<file path="src/rtl/nn_pkg.sv">
// Constants and types shared by the network top and the rate-decoding classifier.
package nn_pkg;

    localparam int NUM_CLASSES = 10;
    localparam int CLASS_W     = $clog2(NUM_CLASSES);

    typedef enum logic [2:0] {
        CLS_IDLE,
        CLS_WARM,
        CLS_ACCUM,
        CLS_SCAN,
        CLS_DONE
    } cls_state_t;

endpackage

</file>
<file path="src/rtl/spike_classifier_if.sv">
// Control and result bundle between the timestep source/host and the classifier.
interface spike_classifier_if #(
    parameter int N_CLS  = nn_pkg::NUM_CLASSES,
    parameter int CNT_W  = 8,
    parameter int STEP_W = 8
);
    logic                        ce;
    logic                        start;
    logic [STEP_W-1:0]           num_steps;
    logic [N_CLS-1:0]            spikes;
    logic                        busy;
    logic                        done;
    logic [$clog2(N_CLS)-1:0]    class_idx;
    logic [CNT_W-1:0]            class_count;
    logic                        tie;

    modport master (
        output ce, start, num_steps, spikes,
        input  busy, done, class_idx, class_count, tie
    );

    modport slave (
        input  ce, start, num_steps, spikes,
        output busy, done, class_idx, class_count, tie
    );
endinterface

</file>
<file path="src/rtl/spike_classifier_sat_counter.sv">
// Per-class spike counter: synchronous clear, increments stick at all-ones.
module sat_counter #(
    parameter int W = 8
) (
    input  logic         clk,
    input  logic         rst_n,
    input  logic         clr,
    input  logic         inc,
    output logic [W-1:0] cnt
);

    // Clear wins over increment; increments at full scale are dropped.
    always_ff @(posedge clk or negedge rst_n) begin
        if (!rst_n) begin
            cnt <= '0;
        end else if (clr) begin
            cnt <= '0;
        end else if (inc && (cnt != {W{1'b1}})) begin
            cnt <= cnt + W'(1);
        end
    end

endmodule

</file>
<file path="src/rtl/spike_classifier.sv">
// Rate decoder: counts output spikes per class over a window of timesteps
// (after a warm-up covering the network pipeline), then scans for the argmax.
//
//   state     | meaning
//   ----------+----------------------------------------------------------
//   CLS_IDLE  | waiting for start; results hold their last values
//   CLS_WARM  | discarding WARMUP ce-qualified timesteps
//   CLS_ACCUM | adding spikes into the per-class counters on each ce
//   CLS_SCAN  | one class per clock, tracking best count / index / tie
//   CLS_DONE  | single-cycle done pulse, results valid
module spike_classifier
    import nn_pkg::*;
#(
    parameter int CNT_W  = 8,
    parameter int STEP_W = 8,
    parameter int WARMUP = 3
) (
    input  logic               clk,
    input  logic               rst_n,
    spike_classifier_if.slave  bus
);

    localparam int WARM_W = (WARMUP < 2) ? 1 : $clog2(WARMUP + 1);

    cls_state_t          state;
    cls_state_t          state_nxt;

    logic [STEP_W-1:0]   step_cnt;
    logic [WARM_W-1:0]   warm_cnt;
    logic [CLASS_W-1:0]  scan_k;
    logic                scan_last;

    logic                clr_cnt;
    logic                inc_en;
    logic [CNT_W-1:0]    cnt [NUM_CLASSES];
    logic [CNT_W-1:0]    cnt_k;

    logic [CLASS_W-1:0]  best_idx;
    logic [CNT_W-1:0]    best_cnt;
    logic                best_tie;
    logic [CLASS_W-1:0]  nb_idx;
    logic [CNT_W-1:0]    nb_cnt;
    logic                nb_tie;

    logic [CLASS_W-1:0]  res_idx;
    logic [CNT_W-1:0]    res_cnt;
    logic                res_tie;

    genvar gi;
    generate
        for (gi = 0; gi < NUM_CLASSES; gi++) begin : g_cnt
            sat_counter #(.W(CNT_W)) u_cnt (
                .clk   (clk),
                .rst_n (rst_n),
                .clr   (clr_cnt),
                .inc   (inc_en & bus.spikes[gi]),
                .cnt   (cnt[gi])
            );
        end
    endgenerate

    assign scan_last = (scan_k == CLASS_W'(NUM_CLASSES - 1));
    assign cnt_k     = cnt[scan_k];

    // State register.
    always_ff @(posedge clk or negedge rst_n) begin
        if (!rst_n) begin
            state <= CLS_IDLE;
        end else begin
            state <= state_nxt;
        end
    end

    // Next-state logic; a zero-length window goes straight to the scan.
    always_comb begin
        state_nxt = state;
        case (state)
            CLS_IDLE: begin
                if (bus.start) begin
                    if (WARMUP != 0)              state_nxt = CLS_WARM;
                    else if (bus.num_steps == '0) state_nxt = CLS_SCAN;
                    else                          state_nxt = CLS_ACCUM;
                end
            end
            CLS_WARM: begin
                if (bus.ce && (warm_cnt == WARM_W'(1))) begin
                    state_nxt = (step_cnt == '0) ? CLS_SCAN : CLS_ACCUM;
                end
            end
            CLS_ACCUM: begin
                if (bus.ce && (step_cnt == STEP_W'(1))) state_nxt = CLS_SCAN;
            end
            CLS_SCAN: begin
                if (scan_last) state_nxt = CLS_DONE;
            end
            CLS_DONE: state_nxt = CLS_IDLE;
            default:  state_nxt = CLS_IDLE;
        endcase
    end

    // State-decoded outputs and counter controls.
    always_comb begin
        bus.busy = 1'b0;
        bus.done = 1'b0;
        clr_cnt  = 1'b0;
        inc_en   = 1'b0;
        case (state)
            CLS_IDLE:  clr_cnt  = bus.start;
            CLS_WARM:  bus.busy = 1'b1;
            CLS_ACCUM: begin
                bus.busy = 1'b1;
                inc_en   = bus.ce;
            end
            CLS_SCAN:  bus.busy = 1'b1;
            CLS_DONE:  bus.done = 1'b1;
            default:   bus.busy = 1'b0;
        endcase
    end

    // One argmax step: strictly greater takes over, equal keeps the lower index.
    always_comb begin
        nb_idx = best_idx;
        nb_cnt = best_cnt;
        nb_tie = best_tie;
        if (scan_k == '0) begin
            nb_idx = '0;
            nb_cnt = cnt_k;
            nb_tie = 1'b0;
        end else if (cnt_k > best_cnt) begin
            nb_idx = scan_k;
            nb_cnt = cnt_k;
            nb_tie = 1'b0;
        end else if (cnt_k == best_cnt) begin
            nb_tie = 1'b1;
        end
    end

    // Window/warm-up counters, scan registers and the held result.
    always_ff @(posedge clk or negedge rst_n) begin
        if (!rst_n) begin
            step_cnt <= '0;
            warm_cnt <= '0;
            scan_k   <= '0;
            best_idx <= '0;
            best_cnt <= '0;
            best_tie <= 1'b0;
            res_idx  <= '0;
            res_cnt  <= '0;
            res_tie  <= 1'b0;
        end else begin
            case (state)
                CLS_IDLE: begin
                    if (bus.start) begin
                        step_cnt <= bus.num_steps;
                        warm_cnt <= WARM_W'(WARMUP);
                        scan_k   <= '0;
                    end
                end
                CLS_WARM: begin
                    if (bus.ce) warm_cnt <= warm_cnt - WARM_W'(1);
                end
                CLS_ACCUM: begin
                    if (bus.ce) step_cnt <= step_cnt - STEP_W'(1);
                end
                CLS_SCAN: begin
                    scan_k   <= scan_k + CLASS_W'(1);
                    best_idx <= nb_idx;
                    best_cnt <= nb_cnt;
                    best_tie <= nb_tie;
                    if (scan_last) begin
                        res_idx <= nb_idx;
                        res_cnt <= nb_cnt;
                        res_tie <= nb_tie;
                    end
                end
                default: ;
            endcase
        end
    end

    assign bus.class_idx   = res_idx;
    assign bus.class_count = res_cnt;
    assign bus.tie         = res_tie;

endmodule
</file>
<file path="src/flat_wrapper.sv">
// flat-port wrapper written by rule: the top's interface ports become plain ports
module spike_classifier_flat import nn_pkg::*;
#(
    parameter int CNT_W  = 8,
    parameter int STEP_W = 8,
    parameter int WARMUP = 3
)
  (clk, rst_n, bus_ce, bus_start, bus_num_steps, bus_spikes, bus_busy, bus_done, bus_class_idx, bus_class_count, bus_tie);
  spike_classifier_if #(.CNT_W(CNT_W), .STEP_W(STEP_W)) bus_i ();
  input  logic clk;
  input  logic rst_n;
  input wire logic [$bits(bus_i.ce)-1:0] bus_ce;
  input wire logic [$bits(bus_i.start)-1:0] bus_start;
  input wire logic [$bits(bus_i.num_steps)-1:0] bus_num_steps;
  input wire logic [$bits(bus_i.spikes)-1:0] bus_spikes;
  output wire logic [$bits(bus_i.busy)-1:0] bus_busy;
  output wire logic [$bits(bus_i.done)-1:0] bus_done;
  output wire logic [$bits(bus_i.class_idx)-1:0] bus_class_idx;
  output wire logic [$bits(bus_i.class_count)-1:0] bus_class_count;
  output wire logic [$bits(bus_i.tie)-1:0] bus_tie;
  assign bus_i.ce = bus_ce;
  assign bus_i.start = bus_start;
  assign bus_i.num_steps = bus_num_steps;
  assign bus_i.spikes = bus_spikes;
  assign bus_busy = bus_i.busy;
  assign bus_done = bus_i.done;
  assign bus_class_idx = bus_i.class_idx;
  assign bus_class_count = bus_i.class_count;
  assign bus_tie = bus_i.tie;
  spike_classifier #(.CNT_W(CNT_W), .STEP_W(STEP_W), .WARMUP(WARMUP)) u_core (.clk(clk), .rst_n(rst_n), .bus(bus_i));
endmodule
</file>
<file path="config.mk">
export PLATFORM = ihp-sg13g2
export DESIGN_NAME = spike_classifier_flat
export DESIGN_NICKNAME = d
export VERILOG_FILES = /design/src/rtl/nn_pkg.sv /design/src/rtl/spike_classifier_if.sv /design/src/rtl/spike_classifier_sat_counter.sv /design/src/rtl/spike_classifier.sv /design/src/flat_wrapper.sv
export SDC_FILE = /design/constraint.sdc
export NUM_CORES = 1
export LEC_CHECK = 0
export ABC_AREA = 1
export BUFFER_PORTS_ARGS = -buffer_cell sg13g2_buf_1
export CORE_UTILIZATION = 60
export DETAILED_ROUTE_END_ITERATION = 10
export PLACE_DENSITY = 0.8
export SLEW_MARGIN = 20
export SYNTH_ARGS = -nofsm -noshare
export SYNTH_HDL_FRONTEND = slang
export SYNTH_SLANG_ARGS = --single-unit
</file>
<file path="constraint.sdc">
create_clock -name clk -period 2.2 [get_ports clk]
set_input_delay 0.44 -clock clk [delete_from_list [all_inputs] [get_ports clk]]
set_output_delay 0.44 -clock clk [all_outputs]
set_load 0.005 [all_outputs]
</file>
[Word-level counts from Yosys, hierarchy flattened]
Index checks and enable logic that the tools add are counted.
Word-level totals
  register bits after elaboration: 123
  input bits: 22
Operators by class
  $add $sub $neg: 13
  $lt $le $gt $ge: 2
  eq/ne operators: 24
  multiplexer cells: 48
  bitwise logic cells: 11
  reductions and logical operators: 34
Operators by type and width (number)
  8-bit 2-to-1 mux: 26
  8-bit by 1-bit adder with 8-bit output (second input constant): 10
  8-bit inequality test (second input constant): 10
  8-bit binary-select mux with 4-bit select: 1
  2-bit nonzero test: 13
  8-bit one-hot mux with 2 select lines: 1
  1-bit logical AND: 12
  3-bit 2-to-1 mux: 4
  4-bit 2-to-1 mux: 3
  3-bit one-hot mux with 4 select lines: 1
  1-bit AND: 10
  8-bit by 1-bit == test with 1-bit output (second input constant): 1
  8-bit == test: 1
  8-bit > comparator: 1
  8-bit logical NOT: 1
  1-bit 2-to-1 mux: 8
  4-bit one-hot mux with 2 select lines: 1
  8-bit by 1-bit subtractor with 8-bit output (second input constant): 1
  3-bit by 2-bit == test with 1-bit output (second input constant): 2
  2-bit by 1-bit inequality test with 1-bit output (second input constant): 3
  2-bit inequality test (second input constant): 3
  3-bit AND reduction: 2
  5-bit >= comparator (second input constant): 1
  4-bit inverter with 5-bit output: 1
  other kinds (13): 15

[Longest topological paths before layout]
Gate-level depths: netlist of the first run.
  word-level depth: 8
  depth in mapped cells: 21

[By module]
From an unflattened synthesis of the first run, not the netlist that was laid out.
Second synthesis, totals
  cells, all modules: 1077
  area total of the unflattened synthesis: 14247.9 sq um
Modules (own cells, without submodules)
  sat_counter: instances 10, cells each 59, area an instance 812.9 sq um
  spike_classifier: instances 1, cells each 487, area an instance 6119.4 sq um

[Least setup slack after synthesis of the first run]
No wires, ideal clock.
  path type: register -> register
  start point: register u_core.scan_k[0]
  end point: register u_core.res_tie (netlist: u_core.bus.tie)
  setup time: 128 ps
  arrival time: 1540 ps
  required time: 2072 ps
  slack: 532 ps
  cell stages (with the launch flop): 17
  path through: dfrbpq_1 -> buf_8 -> nor2_2 -> inv_4 -> nor3_2 -> a22oi_1 -> nand3_1 -> nand2_1 -> nor2_2 -> and2_1 -> nand4_1 -> nand2_2 -> nand2_2 -> buf_8 -> nor2b_2 -> nand2_1 -> o21ai_1
Between the ends
  word-level cells in the longest chain between the ends: 8
  elaborated cells between the ends (all ways): 12
Ends and longest elaborated chain
  from (decl): RTL line spike_classifier.sv:30  | logic [CLASS_W-1:0] scan_k;
  from (signal assigned): RTL line spike_classifier.sv:166  | scan_k <= scan_k + CLASS_W'(1);
  branches (longest 8 deep; another with 8-bit > comparator)
  to (signal assigned): RTL line spike_classifier.sv:173  | res_tie <= nb_tie;
  to (decl): RTL line spike_classifier.sv:47  | logic res_tie;
Parallel ways; which one is timed is not known. The select of a mux whose other input is x is not followed.
A chain may end at the register's enable or synchronous reset.

[Worst setup path after layout of the first run]
  start point: register u_core.scan_k[0]
  end point: register u_core.best_tie
Between the ends
  word-level cells in the longest chain between the ends: 8
  elaborated cells between the ends (all ways): 10
Ends and longest elaborated chain
  branches (longest 7 deep; another with 8-bit > comparator)
  1-bit 2-to-1 mux *: RTL line spike_classifier.sv:125  | if (scan_k == '0) begin
  to (signal assigned): RTL line spike_classifier.sv:169  | best_tie <= nb_tie;
  to (decl): RTL line spike_classifier.sv:40  | logic best_tie;
Every way passes the cells marked *. The select of a mux whose other input is x is not followed.

==> run_results.csv, run 1 <==
group,metric,value,unit
synthesis,ys_warn_count,1,
worst_setup_path,reg2reg_to,"u_core.best_tie$_DFFE_PN0P_",
floorplan,die_width,177.6,um
drt,drc,0,
worst_setup_path,cp-endpoint,"u_core.best_tie$_DFFE_PN0P_",
worst_setup_path,critPathKind,"reg -> reg",
worst_setup_path,rr_startpoint,"u_core.scan_k[0]$_DFFE_PN0P_",
worst_setup_path,r2r_cells,20,
worst_setup_path,cp_data_required_time,2.42,ns
drt,postRouteAntennaNets,0,
synthesis,dominantRegCellSynth,"dfrbpq_1",
drt,avgViaCountPerCell,6.340,
sta,max_freq,498.3,MHz
global_route,grt_use_metal3,0.1556,
global_route,grt_pass1_vias,6230,
min_path,worstHoldPathType,"reg -> reg",
clock_tree,clk_pin_slew_worst_paths,0.02,ns
global_route,top_usage_layer,"Metal2",
sta,relSlewSlack,0.8151,
sta,hold_viol_final,0,
placed_design,hpwl,17790,um
drt,dr.pass1.iters,4,
worst_setup_path,critPathMaxFanout,8,
synthesis,yosys.cell_types.count,29,
synthesis,yosys.area.top_type_share,0.4941,
clock_tree,clk_path_buf_depth,3,
power_and_ir_drop,ir_drop,9810,uV
synthesis,synth.avg_cell_area,13.86,sq um
global_route,gr-total-overflow,0,
placed_design,dp.cells,950,
clock_tree,cts_root_buf,"buf_8",
sta,tns,0,ns
drt,wl,23720,um
job,maxCapViolCount,0,
finish,n_antenna_cell,0,
drt,drt_iter0_markers,315,
finish,fillCellCount,896,
floorplan,fp.dieH,177.6,um
finish,drive_gt1_frac,0.08657,
global_route,grt_max_degree,17,
global_route,antenna_found_initial,0,
finish,nets,1024,
sta,fin_crit_sh,0.9122,
clock_tree,clk_latency,0.36,ns
placed_design,gp_congestion,0.5111,
floorplan,start_util,0.6138,
clock_tree,cts_tree,"done",
global_route,grt_pass1_wl,38420,um
power_and_ir_drop,power,9.935,mW
run_status,status,"complete, but fails checks",
power_and_ir_drop,p_per_area,697.2,nW/um^2
worst_setup_path,crit_start,"u_core.scan_k[0]$_DFFE_PN0P_",
finish,multi_input_area,5305,sq um
sta,worstMarginPinSlew,0.4635,ns
global_route,grt_util_metal2,0.2634,
sta,slew_viol_final,0,
finish,instances_no_fill,1005,
floorplan,coreArea,19870,sq um
drt,wl_per_cell,23.60,um
clock_tree,numClockSinks,123,
sta,drv_fanout,1,
synthesis,seq_area_frac_synth,0.4941,
placed_design,place_area,12680,sq um
finish,design_area,14250,sq um
synthesis,synth.area.top_cells,"dfrbpq_1, nand2_1, nor2_1, nand3_1, nor3_1",
worst_setup_path,rrSetupSlack,0.19,ns
worst_setup_path,end_kind,"register",
floorplan,dieArea,31530,sq um
floorplan,rows,37,
synthesis,synth_fp_nets,902,
synthesis,synth_cells,880,
worst_setup_path,crit_arrival,2.23,ns
placed_design,port_buffers,36,
clock_tree,htree_levels,5,
drt,vias,6372,
run_status,failed_checks,"fanout limit",
clock_tree,numCtsBuffers,49,
floorplan,io_pins,37,
sta,clock_skew,0.004670,ns
finish,regArea,6029,sq um
synthesis,yosysTopAreaCell,"dfrbpq_1",
power_and_ir_drop,p_leak,449.5,nW
sta,fin_crit,2.007,ns
floorplan,tapCellCount,0,
synthesis,ys_ff_latch,123,
global_route,grt.total_usage,0.1036,
finish,syn_to_final_growth,16.84,%
sta,setup_viol,0,
global_route,grt.metal4_usage,0.007756,
synthesis,synth_area,12200,sq um
worst_setup_path,start_kind,"register",
sta,worst_hold_slack,0.2901,ns
layer usage:
layer / vias up / wire [um]
Metal1: 3204 / -
Metal2: 2926 / 12300
Metal3: 240 / 10020
Metal4: 2 / 1387
Metal5: - / 6
cell type report:
type                            count  share of cell area
Multi-Input combinational cell    622              0.3723
Clock inverter                      5            0.001910
Sequential cell                   123              0.4231
Inverter                          103             0.04023
Clock buffer                       49              0.1056
Timing Repair Buffer              103             0.05691
stage by stage:
stage          worst slack (ns)  utilization
6_report                 0.1931       0.7171
5_1_grt               -0.003043       0.7171
4_1_cts                 0.07490       0.7155
3_5_place_dp            0.05284       0.6383
3_3_place_gp             0.1563       0.6383
2_1_floorplan            0.5325            -
worst max-delay path, stage by stage (launching register included):
cell	delay, ns
dfrbpq_1	0.21
nor2_2	0.12
buf_1	0.18
nand2_1	0.09
nor2b_1	0.08
nand2_1	0.04
nand3_1	0.13
nand2_1	0.09
nand2_1	0.09
nand2_1	0.06
nor2_2	0.04
a21oi_1	0.08
nand2_1	0.06
nand2_1	0.04
nand2_1	0.06
nand2_2	0.07
nand2_2	0.12
buf_4	0.14
nor2b_2	0.06
nand2_1	0.06
o21ai_1	0.05
flip-flops by register name, indices dropped and copies added (netlist names), 3 cells and up:
signal,cells
u_core.g_cnt.u_cnt.cnt,80
u_core.best_cnt,8
u_core.bus.class_count,8
u_core.step_cnt,8
u_core.best_idx,4
u_core.bus.class_idx,4
u_core.scan_k,4
u_core.state,3
cells in the mapped netlist, types with 2 or more instances:
library cell / count
and2_1: 24
inv_2: 2
nand3_1: 82
buf_2: 10
inv_1: 100
a22oi_1: 13
and3_1: 5
nor3_1: 70
nor2_1: 111
nor2b_1: 32
buf_1: 19
nor4_1: 2
buf_8: 3
nor2_2: 3
a21oi_1: 44
o21ai_1: 53
nand3b_1: 4
nand2_1: 150
nand4_1: 3
nand2_2: 11
nand2b_1: 9
dfrbpq_1: 123
kinds of logic (layout without fill, tap and decap cells):
kind of cell,after synthesis,in the layout,share of synthesized area
AO/OA/AOI/OAI,112,112,0.08595
flip-flops,123,123,0.4941
multiplexers,1,1,0.001488
AND/OR/NAND/NOR,509,509,0.3472
buffers and inverters,135,260,0.07126
repair_timing:
item | 4_1_cts | 5_1_grt
resized for setup | 1 | 11
hold buffers | 0 | 0
endpoints found under the hold margin | 0 | 0
setup buffers | 0 | 1
setup endpoints to repair | 1 | 27
worst min path at each step:
stage,startpoint,endpoint,cells past startpoint
floorplan,u_core.scan_k[3]$_DFFE_PN0P_,u_core.scan_k[3]$_DFFE_PN0P_,1
global placement,u_core.scan_k[3]$_DFFE_PN0P_,u_core.scan_k[3]$_DFFE_PN0P_,1
detailed placement,u_core.bus.class_idx[0]$_DFFE_PN0P_,u_core.bus.class_idx[0]$_DFFE_PN0P_,2
CTS,bus_num_steps[6],u_core.step_cnt[6]$_DFFE_PN0P_,3
global route,bus_num_steps[6],u_core.step_cnt[6]$_DFFE_PN0P_,3
finish,u_core.bus.class_idx[0]$_DFFE_PN0P_,u_core.bus.class_idx[0]$_DFFE_PN0P_,2
report_power, final:
group	total, mW	switching (mW)	internal, mW
Combinational	2.72	1.78	0.938
Clock	3.01	0.857	2.16
Sequential	4.21	0.287	3.92
cells in the final DEF (no fill, tap or decap), types with 4 or more instances in the layout:
cell      synthesis  layout
inv_1           100     103
nor2_2            3       4
nor2_1          111     110
nand3b_1          4       4
nor2b_1          32      32
nand2_1         150     150
a22oi_1          13      13
o21ai_1          53      53
a21oi_1          44      44
nand3_1          82      82
nor3_1           70      70
buf_2            10       9
buf_1            19      90
and3_1            5       5
nand2_2          11      11
buf_16            0      16
nand2b_1          9       9
inv_2             2       4
buf_8             3      35
and2_1           24      24
dfrbpq_1        123     121
Power figures use the tool's default switching activity.
==> run 2: changes to the inputs <==
BUFFER_PORTS_ARGS = not set   (was -buffer_cell sg13g2_buf_1)
CORE_UTILIZATION = 33   (was 60)
DONT_BUFFER_PORTS = 1   (was not set)
PLACE_DENSITY = 0.47   (was 0.8)
==> run 2 against run 1 <==
Against the previous run:
- the flow still finishes with violations (fanout limit)
- global-route usage fell by 3.9 points
- cell area fell by 2.7%
- clock skew rose by 0.0015 ns
- largest cell class unchanged
- combinational power fell by 2%
- hold slack got worse by 0.11 ns
- flip-flop and latch count did not move
- core utilization fell by 33 points
- wire length rose by 2.5%
==> run_results.csv, run 2 (synthesis gave the netlist of run 1 again) <==
group,metric,value,unit
floorplan,start_util,0.3369,
power_and_ir_drop,p_per_area,714.8,nW/um^2
run_status,failed_checks,"fanout limit",
drt,wl,24310,um
placed_design,port_buffers,0,
clock_tree,cts_root_buf,"buf_8",
sta,timing.final.ws_setup,0.2385,ns
finish,n_antenna_cell,0,
sta,drv_fanout,1,
clock_tree,htree_levels,5,
global_route,grt_pass1_wl,38610,um
drt,wl_per_cell,25.56,um
global_route,antenna_found_initial,0,
finish,largest_reg_flops,80,
finish,drive_gt1_frac,0.09148,
sta,max_freq,509.8,MHz
run_status,status,"complete, but fails checks",
global_route,grt_pass1_vias,6060,
sta,clock_skew,0.006181,ns
worst_setup_path,rr_startpoint,"u_core.scan_k[0]$_DFFE_PN0P_",
sta,fin_crit,1.961,ns
worst_setup_path,reg2reg_to,"u_core.bus.class_idx[2]$_DFFE_PN0P_",
finish,fillCellCount,2348,
sta,worstMarginPinSlew,0.4205,ns
clock_tree,clk_pin_slew_worst_paths,0.02,ns
floorplan,die_width,227.2,um
worst_setup_path,crit_arrival,2.21,ns
finish,design_area,13870,sq um
worst_setup_path,critPathKind,"reg -> reg",
sta,setup_viol,0,
clock_tree,numCtsBuffers,49,
sta,relSlewSlack,0.8323,
min_path,worstHoldPathType,"in -> async",
global_route,gr-total-overflow,0,
clock_tree,numClockSinks,123,
clock_tree,cts_tree,"done",
worst_setup_path,r2r_cells,18,
worst_setup_path,start_kind,"register",
placed_design,post-place-ws,0.03989,ns
global_route,grt.total_usage,0.06503,
sta,hold_viol_final,0,
worst_setup_path,cp_data_required_time,2.45,ns
finish,regMostFlops,"u_core.g_cnt.u_cnt.cnt",
worst_setup_path,rrSetupSlack,0.24,ns
worst_setup_path,critPathMaxFanout,7,
floorplan,tapCellCount,0,
sta,slew_viol_final,0,
placed_design,hpwl,17940,um
sta,tns,0,ns
drt,drc,0,
clock_tree,clk_path_buf_depth,3,
drt,vias,5696,
finish,syn_to_final_growth,13.70,%
finish,final_cell_mix,"nand2_1, dfrbpq_1, nor2_1",
worst_setup_path,end_kind,"register",
drt,dr.pass1.iters,5,
power_and_ir_drop,ir_drop,17890,uV
floorplan,coreArea,36200,sq um
drt,avgViaCountPerCell,5.989,
placed_design,gp_congestion,0.4570,
power_and_ir_drop,p_leak,1461,nW
floorplan,fp.dieH,227.2,um
sta,rsz0062_at_grt,"false",
global_route,grt_max_degree,124,
drt,drt_iter0_markers,181,
finish,nets,970,
floorplan,rows,50,
job,maxCapViolCount,0,
clock_tree,clk_latency,0.37,ns
floorplan,dieArea,51640,sq um
placed_design,place_area,12280,sq um
drt,postRouteAntennaNets,0,
sta,fin_crit_sh,0.8916,
floorplan,io_pins,37,
finish,layout_commonest_cell,"nand2_1",
run 2: cell types whose count changed in the layout (fill, tap and decap cells not counted):
cell	previous run	this run
inv_1	103	104
buf_2	9	10
buf_4	2	1
inv_2	4	3
buf_8	35	36
buf_1	90	35
run 2: per-stage QoR:
stage	hold slack, ns	utilization	power (mW)	cells
3_3_place_gp	0.2792	0.3392	6.878	894
6_report	0.1792	0.3831	9.913	951
3_5_place_dp	0.2792	0.3392	6.871	894
2_1_floorplan	0.2650	-	6.163	880
4_1_cts	0.1922	0.3816	9.919	948
5_1_grt	0.1707	0.3831	10.52	951
run 2: worst max path at each step:
stage	startpoint	endpoint	slack [ns]	cells after the start
6_report	u_core.scan_k[0]$_DFFE_PN0P_	u_core.bus.class_idx[2]$_DFFE_PN0P_	0.24	18
5_1_grt	u_core.scan_k[0]$_DFFE_PN0P_	u_core.bus.class_count[6]$_DFFE_PN0P_	0.008	19
4_1_cts	u_core.scan_k[0]$_DFFE_PN0P_	u_core.bus.class_count[4]$_DFFE_PN0P_	0.02	17
3_5_place_dp	u_core.scan_k[0]$_DFFE_PN0P_	u_core.bus.class_count[4]$_DFFE_PN0P_	0.04	17
3_3_place_gp	u_core.scan_k[0]$_DFFE_PN0P_	u_core.bus.class_idx[2]$_DFFE_PN0P_	0.07	15
2_1_floorplan	u_core.scan_k[0]$_DFFE_PN0P_	u_core.bus.tie$_DFFE_PN0P_	0.53	16
run 2: per-layer routing:
layer | track usage | wire length (um) | up-vias
Metal5 | 0 | 10 | -
Metal4 | 0 | 181 | 3
Metal3 | 0.1132 | 11330 | 36
Metal2 | 0.1501 | 12780 | 2548
Metal1 | - | - | 3109
run 2: critical path, stage by stage (launching register included):
cell and delay, ns:
dfrbpq_2 0.23, buf_1 0.12, buf_1 0.16, a21oi_1 0.10
o21ai_1 0.05, nand2_1 0.11, nand3_1 0.09, nand2_1 0.08
nand2_1 0.06, nand2_1 0.05, nor2_1 0.08, and2_1 0.10
nand4_1 0.14, nand2_2 0.09, buf_2 0.13, nand2_1 0.06
nand2_1 0.05, nand3_1 0.10, nand2_1 0.05
run 2: timing repair:
| action | CTS | global route |
|---|---|---|
| hold buffers | 0 | 0 |
| setup buffers | 0 | 3 |
| setup endpoints to repair | 0 | 24 |
| gates resized for setup | 0 | 9 |
run 2: report_power, final:
part / switching (mW) / total (mW) / internal (mW)
logic: 1.70 / 2.66 / 0.958
registers: 0.306 / 4.23 / 3.92
clock network: 0.871 / 3.03 / 2.16
run 2: layout make-up:
class / count / area (sq um) / share of cell area
flip-flops and latches: 123 / 6029 / 0.4348
multi-input cells: 622 / 5305 / 0.3826
clock buffers: 49 / 1504 / 0.1085
inverters: 103 / 571.5 / 0.04121
repair buffers: 49 / 430.0 / 0.03101
clock inverters: 5 / 27.22 / 0.001963
==> run 3: changes to the inputs <==
CORE_MARGIN = 20   (was not set)
REMOVE_ABC_BUFFERS = 1   (was not set)
==> run 3 against run 2 <==
Against the previous run:
- clock power hardly changed
- register-to-register slack hardly changed
- core utilization hardly changed
- clock-buffer cell count stayed put
- cell area is 0.27% higher
- non-clock buffer count is 6 higher
- fmax hardly changed
- critical path type unchanged
- critical endpoint is now u_core.bus.tie$_DFFE_PN0P_
- highest routed layer is now Metal4
- sequential share of layout area is 0.13 points lower
- the run still ends with fanout limit unresolved
- die area is 4.4% higher
- sequential power hardly changed
==> run_results.csv, run 3 (synthesis gave the netlist of run 1 again) <==
group,metric,value,unit
power_and_ir_drop,p_per_area,716.6,nW/um^2
finish,instances_no_fill,957,
clock_tree,numCtsBuffers,49,
worst_setup_path,cp_data_required_time,2.45,ns
drt,dr.pass1.iters,4,
worst_setup_path,crit_arrival,2.21,ns
placed_design,port_buffers,0,
power_and_ir_drop,power,9.964,mW
finish,layout_commonest_cell,"nand2_1",
sta,relSlewSlack,0.8065,
run_status,failed_checks,"fanout limit",
drt,wl_per_cell,25.47,um
min_path,worstHoldPathType,"in -> async",
sta,setup_viol,0,
clock_tree,clk_latency,0.38,ns
sta,worstMarginPinSlew,0.4851,ns
global_route,grt_util_metal2,0.1420,
global_route,grt.metal4_usage,0.0003226,
worst_setup_path,r2r_cells,20,
clock_tree,clk_path_buf_depth,3,
global_route,grt_pass1_wl,38510,um
power_and_ir_drop,switching_share,0.2904,
clock_tree,numClockSinks,123,
global_route,antenna_found_initial,0,
drt,avgViaCountPerCell,6.004,
clock_tree,cts_root_buf,"buf_8",
sta,fin_crit_sh,0.8921,
drt,wl,24370,um
sta,max_freq,509.5,MHz
worst_setup_path,end_kind,"register",
global_route,grt.total_usage,0.06142,
power_and_ir_drop,switching_power,2.893,mW
worst_setup_path,critPathMaxFanout,8,
finish,syn_to_final_growth,14.01,%
job,maxCapViolCount,0,
finish,fin_util,0.3832,
global_route,top_usage_layer,"Metal2",
sta,clock_skew,0.02182,ns
placed_design,dp.cells,898,
finish,n_antenna_cell,0,
floorplan,tapCellCount,0,
clock_tree,clk_pin_slew_worst_paths,0.02,ns
floorplan,start_util,0.3361,
placed_design,gp_congestion,0.4716,
worst_setup_path,critPathKind,"reg -> reg",
power_and_ir_drop,p_seq_frac,0.421,
worst_setup_path,start_kind,"register",
drt,drc,0,
floorplan,die_width,232.2,um
global_route,gr-total-overflow,0,
floorplan,coreArea,36290,sq um
finish,largest_reg_flops,80,
finish,regMostFlops,"u_core.g_cnt.u_cnt.cnt",
clock_tree,htree_levels,5,
sta,drv_fanout,1,
sta,slew_viol_final,0,
floorplan,dieArea,53940,sq um
run_status,status,"complete, but fails checks",
placed_design,hpwl,17870,um
sta,hold_viol_final,0,
sta,rsz0062_at_grt,"false",
finish,design_area,13910,sq um
drt,vias,5746,
floorplan,rows,50,
power_and_ir_drop,ir_drop,19630,uV
drt,drt_iter0_markers,198,
floorplan,fp.dieH,232.2,um
power_and_ir_drop,p_leak,1461,nW
placed_design,place_area,12310,sq um
finish,drive_gt1_frac,0.08568,
floorplan,io_pins,37,
global_route,grt_max_degree,124,
finish,nets,976,
drt,postRouteAntennaNets,0,
clock_tree,cts_tree,"done",
global_route,grt_use_metal3,0.1069,
global_route,grt_pass1_vias,6002,
finish,final_cell_mix,"nand2_1, dfrbpq_1, nor2_1",
sta,fin_crit,1.963,ns
power_and_ir_drop,clockPowerShare,0.306,
power_and_ir_drop,combPwrFrac,0.273,
clock_tree,postCtsHoldBufs,0,
power_and_ir_drop,internal_power,7.070,mW
[run 3: power groups by stage]
stage	clock [mW]	sequential (mW)	combinational, mW
finish	3.05	4.20	2.72
CTS	3.08	4.21	2.66
global route	3.21	4.26	3.10
detailed placement	0	4.22	2.65
floorplan	0	4.17	1.77
global placement	0	4.23	2.66
[run 3: final cells by class]
type | instances | area [sq um]
Clock buffer | 49 | 1504
Clock inverter | 5 | 27.22
Fill cell | 2348 | 22380
Inverter | 103 | 571.5
Multi-Input combinational cell | 622 | 5302
Sequential cell | 123 | 6027
Timing Repair Buffer | 55 | 473.6
[run 3: path summary, 6_finish.rpt]
kind | startpoint | end | slack [ns]
max | u_core.scan_k[0]$_DFFE_PN0P_ | u_core.bus.tie$_DFFE_PN0P_ | 0.24
min | rst_n | u_core.g_cnt[8].u_cnt.cnt[1]$_DFFE_PN0P_ | 0.19
max reg2reg | u_core.scan_k[0]$_DFFE_PN0P_ | u_core.bus.tie$_DFFE_PN0P_ | 0.24
min reg2reg | u_core.best_idx[3]$_DFFE_PN0P_ | u_core.best_idx[3]$_DFFE_PN0P_ | 0.29
max in group asynchronous | rst_n | u_core.g_cnt[7].u_cnt.cnt[5]$_DFFE_PN0P_ | 1.92
min in group clk | bus_num_steps[6] | u_core.step_cnt[6]$_DFFE_PN0P_ | 0.23
[run 3: critical path, stage by stage (launching register included)]
cell      delay [ns]
dfrbpq_1        0.22
buf_8           0.11
buf_8           0.08
buf_2           0.11
a21oi_1         0.08
o21ai_1         0.07
nand2_1         0.12
nand3_1         0.09
nand2_1         0.08
nand2_1         0.06
nand2_1         0.06
nor2_1          0.08
and2_1          0.10
nand4_1         0.13
buf_1           0.10
buf_1           0.06
buf_1           0.07
nand2_1         0.03
nor2b_2         0.10
nand2_1         0.05
o21ai_1         0.04
[run 3: metal layers]
layer | vias to the layer above | routed length (um) | part of all wire
Metal1 | 3113 | - | -
Metal2 | 2582 | 12220 | 0.50
Metal3 | 51 | 11890 | 0.49
Metal4 | 0 | 263 | 0.011
Metal5 | - | 0 | 0
[run 3: repair_timing]
action | in CTS | in global routing
endpoints found under the setup margin | 0 | 30
gates resized for setup | 0 | 8
hold endpoints to repair | 0 | 0
setup buffers | 0 | 6
[run 3: stage by stage]
stage / TNS, ns / hold WS [ns] / setup WS (ns)
detailed placement: 0 / 0.2836 / 0.07071
finish: 0 / 0.1881 / 0.2373
global route: 0 / 0.1955 / 0.01445
CTS: 0 / 0.2085 / 0.05756
global placement: 0 / 0.2764 / 0.1098
floorplan: -66.15 / 0.2650 / -1.354
